### config.mk
export PLATFORM = ihp-sg13g2
export DESIGN_NAME = associative_memory_folded
export DESIGN_NICKNAME = d
export VERILOG_FILES = /design/src/rtl/associative_memory_folded_pkg.sv /design/src/rtl/associative_memory_folded_fold_popcount.sv /design/src/rtl/associative_memory_folded.sv
export SDC_FILE = /design/constraint.sdc
export NUM_CORES = 1
export LEC_CHECK = 0
export BUFFER_PORTS_ARGS = -buffer_cell sg13g2_buf_2
export CAP_MARGIN = 20
export CORE_ASPECT_RATIO = 1.4
export CORE_MARGIN = 22
export CORE_UTILIZATION = 30
export DETAILED_ROUTE_END_ITERATION = 7
export SLEW_MARGIN = 20
export SYNTH_ARGS = -nofsm -noshare
export SYNTH_HDL_FRONTEND = slang
export SYNTH_SLANG_ARGS = --single-unit
### constraint.sdc
create_clock -name clk -period 5.49 [get_ports clk]
set_input_delay 0.2745 -clock clk [delete_from_list [all_inputs] [get_ports clk]]
set_output_delay 0.2745 -clock clk [all_outputs]
set_load 0.01 [all_outputs]
### src/rtl/associative_memory_folded_pkg.sv
`default_nettype none
// +----------------------------------------------------------------------------+
// | associative_memory_folded_pkg                                              |
// | Shared constants and FSM encoding for the folded associative memory.       |
// | Revision: 1.0                                                              |
// +----------------------------------------------------------------------------+
package associative_memory_folded_pkg;

  localparam int c_hv_dimension = 2000;
  localparam int c_num_classes  = 2;
  localparam int c_dist_width   = $clog2(c_hv_dimension + 1);

  typedef enum logic [1:0] {
    S_ACCUM   = 2'd0,
    S_COMPARE = 2'd1,
    S_OUTPUT  = 2'd2
  } state_t;

endpackage
`default_nettype wire

### src/rtl/associative_memory_folded_fold_popcount.sv
`default_nettype none
// +----------------------------------------------------------------------------+
// | fold_popcount                                                              |
// | Combinational population count of one WIDTH-bit fold.                      |
// | Revision: 1.0                                                              |
// +----------------------------------------------------------------------------+
module fold_popcount #(
  parameter int WIDTH = 200
) (
  input  logic [WIDTH-1:0]             vec,
  output logic [$clog2(WIDTH+1)-1:0]   count
);

  localparam int c_cw = $clog2(WIDTH + 1);

  always_comb begin
    count = '0;
    for (int i = 0; i < WIDTH; i++) begin
      count = count + c_cw'(vec[i]);
    end
  end

endmodule
`default_nettype wire

### src/rtl/associative_memory_folded.sv
`default_nettype none
// +----------------------------------------------------------------------------+
// | associative_memory_folded                                                  |
// | Fold-serial Hamming-distance classifier; emits the arg-min class label.    |
// | Optional macro AM_DISTANCE_OUT_EN adds dist_out (winning distance).        |
// | Revision: 1.0                                                              |
// +----------------------------------------------------------------------------+
module associative_memory_folded
  import associative_memory_folded_pkg::*;
#(
  parameter int NUM_FOLDS       = 10,
  parameter int NUM_FOLDS_WIDTH = 4,
  parameter int FOLD_WIDTH      = 200,
  parameter int NUM_CLASSES     = c_num_classes,
  parameter int CLASS_WIDTH     = 1
) (
  input  logic                              clk,
  input  logic                              rst,
  input  logic                              hvin_valid,
  output logic                              hvin_ready,
  input  logic [FOLD_WIDTH-1:0]             hvin,
  output logic [NUM_FOLDS_WIDTH-1:0]        fold_idx,
  input  logic [NUM_CLASSES*FOLD_WIDTH-1:0] prototype_fold,
  output logic                              class_valid,
  input  logic                              class_ready,
  output logic [CLASS_WIDTH-1:0]            class_out
`ifdef AM_DISTANCE_OUT_EN
  ,
  output logic [c_dist_width-1:0]           dist_out
`endif
);

  localparam int                       c_pw        = $clog2(FOLD_WIDTH + 1);
  localparam logic [NUM_FOLDS_WIDTH-1:0] c_last_fold = NUM_FOLDS_WIDTH'(NUM_FOLDS - 1);

  state_t                      r_state;
  state_t                      w_state_next;
  logic [NUM_FOLDS_WIDTH-1:0]  r_fold_idx;
  logic [c_dist_width-1:0]     r_dist [NUM_CLASSES];
  logic [c_pw-1:0]             w_pop  [NUM_CLASSES];
  logic [CLASS_WIDTH-1:0]      r_class_out;
  logic [CLASS_WIDTH-1:0]      w_min_idx;
  logic [c_dist_width-1:0]     w_min_dist;
  logic                        w_fire;
  logic                        w_accept;

  for (genvar c = 0; c < NUM_CLASSES; c++) begin : g_class
    fold_popcount #(.WIDTH(FOLD_WIDTH)) u_popcount (
      .vec   (hvin ^ prototype_fold[c*FOLD_WIDTH +: FOLD_WIDTH]),
      .count (w_pop[c])
    );
  end

  // Strict less-than keeps the lowest index on ties.
  always_comb begin
    w_min_idx  = '0;
    w_min_dist = r_dist[0];
    for (int c = 1; c < NUM_CLASSES; c++) begin
      if (r_dist[c] < w_min_dist) begin
        w_min_dist = r_dist[c];
        w_min_idx  = CLASS_WIDTH'(c);
      end
    end
  end

  assign hvin_ready  = (r_state == S_ACCUM);
  assign class_valid = (r_state == S_OUTPUT);
  assign w_fire      = hvin_valid && hvin_ready;
  assign w_accept    = class_valid && class_ready;
  assign fold_idx    = r_fold_idx;
  assign class_out   = r_class_out;

  always_ff @(posedge clk or posedge rst) begin
    if (rst) r_state <= S_ACCUM;
    else     r_state <= w_state_next;
  end

  always_comb begin
    w_state_next = r_state;
    case (r_state)
      S_ACCUM:   if (w_fire && r_fold_idx == '0) w_state_next = S_COMPARE;
      S_COMPARE: w_state_next = S_OUTPUT;
      S_OUTPUT:  if (w_accept) w_state_next = S_ACCUM;
      default:   w_state_next = S_ACCUM;
    endcase
  end

  always_ff @(posedge clk or posedge rst) begin
    if (rst) begin
      r_fold_idx  <= c_last_fold;
      r_class_out <= '0;
      for (int c = 0; c < NUM_CLASSES; c++) r_dist[c] <= '0;
    end else begin
      case (r_state)
        S_ACCUM: begin
          if (w_fire) begin
            for (int c = 0; c < NUM_CLASSES; c++) begin
              r_dist[c] <= r_dist[c] + c_dist_width'(w_pop[c]);
            end
            r_fold_idx <= (r_fold_idx == '0) ? c_last_fold
                                             : r_fold_idx - NUM_FOLDS_WIDTH'(1);
          end
        end
        S_COMPARE: r_class_out <= w_min_idx;
        S_OUTPUT: begin
          if (w_accept) begin
            for (int c = 0; c < NUM_CLASSES; c++) r_dist[c] <= '0;
          end
        end
        default: ;
      endcase
    end
  end

`ifdef AM_DISTANCE_OUT_EN
  logic [c_dist_width-1:0] r_dist_out;

  always_ff @(posedge clk or posedge rst) begin
    if (rst)                        r_dist_out <= '0;
    else if (r_state == S_COMPARE)  r_dist_out <= w_min_dist;
  end

  assign dist_out = r_dist_out;
`endif

endmodule
`default_nettype wire
* Word level (Yosys, flattened, before mapping) *
Index checks and enable logic that the tools add are counted.

storage, ports and cells
  register bits after elaboration = 29
  input bits = 604
  output and inout port bits = 7
  logic and storage cells = 431

operators by class
  $add $sub $neg = 401
  $lt $le $gt $ge = 1
  equal/unequal tests = 5
  mux-type cells = 8
  bitwise gates (word level) = 2
  reduce and logical (&&, ||, !) cells = 9

operators with widths
  kind                                              number
  adder 8 x 1 -> 8 bit                              396
  XOR 200 bit                                       2
  two-way mux 22 bit                                2
  one-hot mux 22 bit (2 select lines)               1
  adder 11 x 8 -> 11 bit                            2
  less-than comparator 11 bit                       1
  != test 2 x 1 -> 1 bit, second input constant     3
  one-hot mux 2 bit (3 select lines)                1
  adder 1 x 1 -> 2 bit                              2
  logical NOT 4 bit                                 1
  two-way mux 2 bit                                 2
  two-way mux 4 bit                                 1
  AND reduction 2 bit                               2
  subtractor 4 x 1 -> 4 bit, second input constant  1
  logical AND 1 bit                                 3
  AND reduction 3 bit                               1
  == test 2 x 1 -> 1 bit, second input constant     1
  == test 2 bit, second input constant              1
  logical NOT 2 bit                                 1
  nonzero test 2 bit                                1
  two-way mux 1 bit                                 1

* Depth between registers and ports, before layout *
Gate-level depths: netlist of run 1.

  word-level depth = 203
  mapped depth = 41
  depth with buffers taken out = 29

* Modules after synthesis *
From an unflattened synthesis of run 1, not the netlist that was laid out.

second synthesis, totals
  cell total of the unflattened synthesis = 4011
  area total of the unflattened synthesis = 44884.9 µm²

by module, submodules not included
  module                     instances  cells each  area each (µm²)  seq. area each (µm²)
  fold_popcount              2          1656        17532.8          0.0
  associative_memory_folded  1          699         9819.4           1420.7

* Least setup slack after synthesis of run 1 *
OpenSTA, ideal clock, no wires.

  path type = input to register
  start = in hvin[56]
  end = reg r_dist[9] in the netlist's numbering
  library setup time = 0.126 ns
  arrival time = 4.728 ns
  path slack = 0.637 ns
  cell stages on the path = 39
  path buffers = 10
  path through = xnor2_1 > xnor2_1 > xnor2_1 > a21oi_1 > or4_1 > buf_1 > and4_1 > nor2_1 > xnor2_1 > buf_2 > mux2_1 > buf_2 > o21ai_1 > a21o_1 > buf_1 > nor4_1 > or4_1 > buf_2 > (+3 left out) > buf_2 > or3_1 > buf_2 > and2_1 > buf_2 > a221oi_1 > nand4_1 > xor2_1 > a221oi_1 > a21o_1 > buf_2 > a21oi_1 > nor4_2 > a221oi_1 > a21oi_1 > nand3b_1 > xor2_1 > nor2_1

between the ends
  cells in the longest elaborated chain, start to end = 148

RTL lines
  what                                  line                                           RTL
  start: declaration                    associative_memory_folded.sv:21                input logic [FOLD_WIDTH-1:0] hvin,
  XOR 200 bit                           associative_memory_folded.sv:49                .vec (hvin ^ prototype_fold[c*FOLD_WIDTH +: FOLD_WIDTH]),
  adder 8 x 1 -> 8 bit (144 in series)  associative_memory_folded_fold_popcount.sv:19  count = count + c_cw'(vec[i]);
  adder 11 x 8 -> 11 bit                associative_memory_folded.sv:98                r_dist[c] <= r_dist[c] + c_dist_width'(w_pop[c]);
  two-way mux 22 bit                    associative_memory_folded.sv:96                if (w_fire) begin
  one-hot mux 22 bit (2 select lines)   associative_memory_folded.sv:94                case (r_state)
  end signal: indexed assignment        associative_memory_folded.sv:98
  end: declaration                      associative_memory_folded.sv:39                logic [c_dist_width-1:0] r_dist [NUM_CLASSES];

Every way passes these cells. The select of a mux whose other input is x is not followed.
A chain may end at the register's enable or synchronous reset.

* Final worst setup path of run 1 *
  start = in hvin[58]
  end = reg r_dist[9] in the netlist's numbering

between the ends
  cells in the longest elaborated chain, start to end = 146

RTL lines
  what                                  line
  XOR 200 bit                           associative_memory_folded.sv:49
  adder 8 x 1 -> 8 bit (142 in series)  associative_memory_folded_fold_popcount.sv:19
  adder 11 x 8 -> 11 bit                associative_memory_folded.sv:98
  two-way mux 22 bit                    associative_memory_folded.sv:96
  one-hot mux 22 bit (2 select lines)   associative_memory_folded.sv:94

Every way passes these cells. The select of a mux whose other input is x is not followed.

==> key figures, run 1 <==
Logic synthesis
  – Netlist cell types: 33
  – Post-synth top flop: dfrbpq_1
  – Seq cells post-synth: 29
  – Synth Area per Inst: 11.3 um2
  – Cell Area, Synth: 39900 um2
  – Sequential share of the synthesized area: 3.56%
  – Syn Nets: 4140
  – Syn Inst Count: 3536
  – Yosys warning count: 1

Routing
  – DR vias/cell: 5.86
  – ANT nets after route: 0
  – Via count: 24000
  – Final WL: 112000 um
  – DRT Pass-1 Iters: 4
  – Wirelength per Cell: 27.3 um
  – Detailed Route Iter0 Violations: 1162
  – Residual DRC: 0

Floorplan
  – I/O pins: 611
  – Initial Utilization: 30.3%
  – Die area: 168000 um2
  – Die Y: 476 um
  – Die W: 352 um
  – # rows: 113
  – Num tapcells: 0
  – Core box area: 132000 um2

Clock network
  – CTS buffer count: 9
  – CTS root buf: buf_16
  – Clock Path Buffers: 2
  – CTS tree: built
  – Hold buffers post-CTS: 0
  – H-Tree Depth: 3
  – CTS sink cnt: 29
  – Worst-Skew Late Latency: 0.16 ns
  – Worst-path clk slew: 0.02 ns

STA
  – # setup viols final: 0
  – Pins over their fanout limit: 0
  – Rel. slew slack: 74.3%
  – Slew @ Worst Pin: 0.643 ns
  – Final Hold Fails: 0
  – Minimum clock period: 5.12 ns
  – Achievable Freq: 195 MHz
  – Setup TNS Final: 0 ns
  – Worst Skew: 0.00171 ns
  – RSZ-0062 raised after global routing: yes
  – Period utilization: 93.3%
  – Max-slew violation count: 0

Critical path
  – Crit Path Category: input port to flop
  – Slowest CP cell: and4_1
  – FF-to-FF Start: r_dist[11]
  – Worst EP required: 5.53 ns
  – Worst setup SP type: input port
  – Crit path DAT: 5.16 ns
  – Largest stage delay, worst path: 0.23 ns
  – Crit. End Element: flop
  – RR Endpoint: r_dist[21]
  – R2R Setup Slk: 3.54 ns
  – Worst Reg-to-Reg Cells: 13
  – Worst Path Max Fanout: 6

GRT
  – Total grt overflow: 0
  – Largest net degree at the start of global routing: 9
  – All-Layer GR Usage: 8.18%
  – Initial antenna violation count: 0
  – Vias in the first global route: 22500
  – First-pass GRT wire length: 158000 um

Placement
  – Placed cell count: 3991
  – HPWL after detailed placement: 102000 um
  – RD Place Congestion: 0.609
  – IO buf count: 610

Hold path
  – Cell depth of the worst hold path: 2
  – Hold Crit Class: flop to flop
  – Min-Delay Endpoint: r_dist[6]
  – Hold path start: r_dist[6]

Job
  – Max_cap viols: 0

Cells and area
  – Area taken by multi-input logic gates: 36200 um2
  – Antenna diode count: 0
  – Filler Cells Inserted: 9014
  – Area Overhead vs Synth: 14.1%
  – Cell Count, Final, Fillers Out: 4096
  – Layout Utilization: 34.6%
  – Register area: 1420 um2
  – Share of cells above drive strength 1: 16.8%
  – Final Net Count: 4699

Status
  – Outcome: finished, final reports clean
-- cells by family after synthesis --
group / count (synthesis) / synth area share (%)
compound gates: 777 / 19.9
xor+xnor: 1209 / 44.0
buf+inv: 331 / 5.94
flops: 29 / 3.56
mux: 23 / 1.05
simple gates: 1167 / 25.5
-- layout by cell type, fill, tap and decap left out, types with 2 or more instances in the layout --
cell and n:
o21ai_1 314, xnor2_1 910, nand2_2 3, nand2_1 353
nor4_2 5, nor2b_1 27, a21o_1 146, buf_4 6
buf_16 9, nand3b_1 14, a21oi_2 9, and3_1 25
nand4_1 59, a22oi_1 64, a21o_2 2, mux2_2 2
mux2_1 21, inv_1 82, nand2b_1 34, a221oi_1 40
nand3_1 83, buf_8 5, and2_1 79, buf_1 147
buf_2 642, and4_1 36, nor4_1 17, xor2_1 299
nor3_1 53, dfrbpq_1 29, or3_1 34, nor2_1 254
or2_1 75, or4_1 12, a21oi_1 202
-- synth_stat cells, types with 2 or more instances --
library cell | count | share of area, %
a21o_1 | 147 | 4.7
a21oi_1 | 204 | 4.6
a21oi_2 | 7 | 0.25
a221oi_1 | 40 | 1.5
a22oi_1 | 64 | 1.7
and2_1 | 79 | 1.8
and3_1 | 25 | 0.80
and4_1 | 36 | 1.3
buf_1 | 206 | 3.7
buf_2 | 41 | 0.93
buf_4 | 5 | 0.18
dfrbpq_1 | 29 | 3.6
inv_1 | 79 | 1.1
mux2_1 | 23 | 1.0
nand2_1 | 353 | 6.4
nand2_2 | 3 | 0.082
nand2b_1 | 34 | 0.77
nand3_1 | 83 | 1.9
nand3b_1 | 14 | 0.45
nand4_1 | 59 | 1.6
nor2_1 | 255 | 4.6
nor2b_1 | 27 | 0.61
nor3_1 | 54 | 1.2
nor4_1 | 20 | 0.55
nor4_2 | 2 | 0.11
o21ai_1 | 314 | 7.1
or2_1 | 75 | 1.7
or3_1 | 35 | 1.1
or4_1 | 12 | 0.44
xnor2_1 | 910 | 33
xor2_1 | 299 | 11
-- what timing repair did --
action,in CTS,in global routing
resized for setup,0,11
setup buffers,0,93
endpoints found under the setup margin,0,10
-- worst max-delay path, delay by kind of cell --
family / cells / cell delay [ns]
XOR/XNOR: 8 / 1.34
AO/OA/AOI/OAI: 10 / 1.25
buffers and inverters: 6 / 0.67
AND/OR/NAND/NOR: 11 / 1.60
-- state kept, by name (all words and copies together) (netlist names) --
signal,count
class_out,1
r_state,2
r_dist,22
fold_idx,4
-- stage by stage --
stage / hold slack, ns / area, um2 / setup WS (ns)
global route: 0.307 / 45600 / -0.0504
global placement: 0.272 / 44200 / 0.197
CTS: 0.279 / 44700 / 0.252
finish: 0.277 / 45600 / 0.368
detailed placement: 0.273 / 44200 / 0.0837
floorplan: 0.261 / 39900 / 0.637
-- routing by layer --
metal / wire length [um] / global-route usage, %
Metal3: 49900 / 13.5
Metal4: 3320 / 0
Metal5: 0 / 0
Metal2: 58700 / 19.8
-- how the worst max path moves through the flow --
stage	startpoint	end	slack, ns
CTS	hvin[142]	r_dist[9]	0.25
finish	hvin[58]	r_dist[9]	0.37
floorplan	hvin[56]	r_dist[9]	0.64
global route	hvin[56]	r_dist[9]	-0.05
detailed placement	hvin[140]	r_dist[9]	0.08
global placement	hvin[40]	r_dist[21]	0.20
-- area by class of cell --
cell class | instances | share of cell area, %
clock buffer | 9 | 0.896
clock inverter | 3 | 0.0358
inverter | 79 | 0.944
multi-input combinational | 3176 | 79.4
sequential | 29 | 3.12
timing repair buffer | 800 | 15.6
Power of run 1 is left out: the tool's default activity adds up to more than one toggle a clock period on the data nets, which glitch-free logic cannot reach.
==> run 2, diff against run 1 <==
--- a/config.mk
+++ b/config.mk
@@ -8,8 +8,8 @@
 export BUFFER_PORTS_ARGS = -buffer_cell sg13g2_buf_2
 export CAP_MARGIN = 20
 export CORE_ASPECT_RATIO = 1.4
-export CORE_MARGIN = 22
-export CORE_UTILIZATION = 30
+export CORE_MARGIN = 20
+export CORE_UTILIZATION = 32
 export DETAILED_ROUTE_END_ITERATION = 7
 export SLEW_MARGIN = 20
 export SYNTH_ARGS = -nofsm -noshare
==> key figures, run 2 (synthesized netlist as in run 1, its figures left out) <==
STA
  – Period utilization: 92.6%
  – Setup TNS Final: 0 ns
  – Max-slew violation count: 0
  – Achievable Freq: 197 MHz
  – Worst hold slack: 0.280 ns
  – # setup viols final: 0
  – Final Hold Fails: 0
  – Minimum clock period: 5.08 ns
  – Worst Skew: 0.00124 ns
  – Slew @ Worst Pin: 0.615 ns
  – Rel. slew slack: 75.5%
  – Pins over their fanout limit: 0

Cells and area
  – Top reg by flops: r_dist
  – Final Net Count: 4694
  – Most common cell after layout, fill and taps aside: xnor2_1
  – Most frequent cells in the layout: xnor2_1 (910), buf_2 (645), nand2_1 (353)
  – Share of cells above drive strength 1: 16.7%
  – Max FFs per register: 22
  – Area Overhead vs Synth: 14.0%
  – Antenna diode count: 0

GRT
  – Initial antenna violation count: 0
  – Total grt overflow: 0
  – Vias in the first global route: 22700
  – First-pass GRT wire length: 156000 um
  – Largest net degree at the start of global routing: 9
  – All-Layer GR Usage: 8.59%

Floorplan
  – Num tapcells: 0
  – I/O pins: 611
  – Die Y: 458 um
  – Initial Utilization: 32.5%
  – # rows: 109
  – Die area: 155000 um2
  – Die W: 338 um
  – Core box area: 123000 um2

Clock network
  – H-Tree Depth: 3
  – CTS buffer count: 9
  – Worst-path clk slew: 0.02 ns
  – Clock Path Buffers: 2
  – CTS sink cnt: 29
  – Worst-Skew Late Latency: 0.16 ns
  – CTS root buf: buf_16
  – CTS tree: built

Routing
  – Final WL: 108000 um
  – Wirelength per Cell: 26.4 um
  – Detailed Route Iter0 Violations: 1043
  – Via count: 23800
  – DRT Pass-1 Iters: 5
  – Residual DRC: 0
  – ANT nets after route: 0
  – DR vias/cell: 5.83

Critical path
  – Slowest CP cell: or4_1
  – Worst Path Max Fanout: 4
  – Most frequent CP cell: xor2_1
  – Worst setup SP type: input port
  – Crit. End Element: flop
  – Largest stage delay, worst path: 0.28 ns
  – Worst EP required: 5.53 ns
  – Crit Path Category: input port to flop
  – Crit path DAT: 5.12 ns

Placement
  – RD Place Congestion: 0.625
  – IO buf count: 610
  – HPWL after detailed placement: 98800 um

Job
  – Max_cap viols: 0

Hold path
  – Hold Crit Class: flop to flop

Status
  – Outcome: finished, final reports clean
-- run 2: cell types whose count changed in the layout (fill, tap and decap cells not counted), moves of 2 or more --
cell    delta
buf_1      -4
mux2_1     +2
buf_4      -4
buf_2      +3
mux2_2     -2
-- run 2: metal layers --
| layer | vias up | wire (um) | GRT usage (%) |
|---|---|---|---|
| Metal5 | - | 0 | 0 |
| Metal4 | 0 | 2830 | 0.104 |
| Metal3 | 389 | 48200 | 14.3 |
| Metal2 | 10600 | 57000 | 20.6 |
| Metal1 | 12900 | - | - |
-- run 2: path summary, 6_finish.rpt --
path / from / cells past startpoint / end / slack (ns)
worst max-delay path: hvin[8] / 33 / r_dist[9] / 0.41
worst min-delay path: r_dist[6] / 2 / r_dist[6] / 0.28
worst max register to register: r_dist[11] / 14 / r_dist[18] / 3.53
worst min register to register: r_dist[6] / 2 / r_dist[6] / 0.28
max in group asynchronous: rst / 4 / r_dist[2] / 4.53
min in group asynchronous: rst / 2 / class_out / 0.40
-- run 2: what timing repair did --
item | in CTS | in global routing
resized for setup | 0 | 9
hold buffers | 0 | 0
setup endpoints to repair | 0 | 10
setup buffers | 0 | 91
-- run 2: through the flow --
step / worst slack [ns] / cell area, um2 / utilization [%] / instances
6_report: 0.407 / 45500 / 37.0 / 4091
5_1_grt: -0.0270 / 45500 / 37.0 / 4091
4_1_cts: 0.234 / 44600 / 36.3 / 4000
3_5_place_dp: 0.0725 / 44200 / 36.0 / 3988
3_3_place_gp: 0.179 / 44200 / 36.0 / 3988
2_1_floorplan: 0.637 / 39900 / - / 3536
-- run 2: worst max-delay path: cells and delay by family --
kind	cells	cell delay, ns
mux	1	0.19
simple gates	14	2.10
compound gates	7	1.13
buf+inv	4	0.40
xor+xnor	7	1.00
-- run 2: cell type report --
class	instances	area [um2]
Fill cell	8242	77300
Inverter	79	430
Multi-Input combinational cell	3176	36200
Timing Repair Buffer	795	7040
Sequential cell	29	1420
Clock inverter	3	16.3
Clock buffer	9	408
Power of run 2 is left out for the same reason.
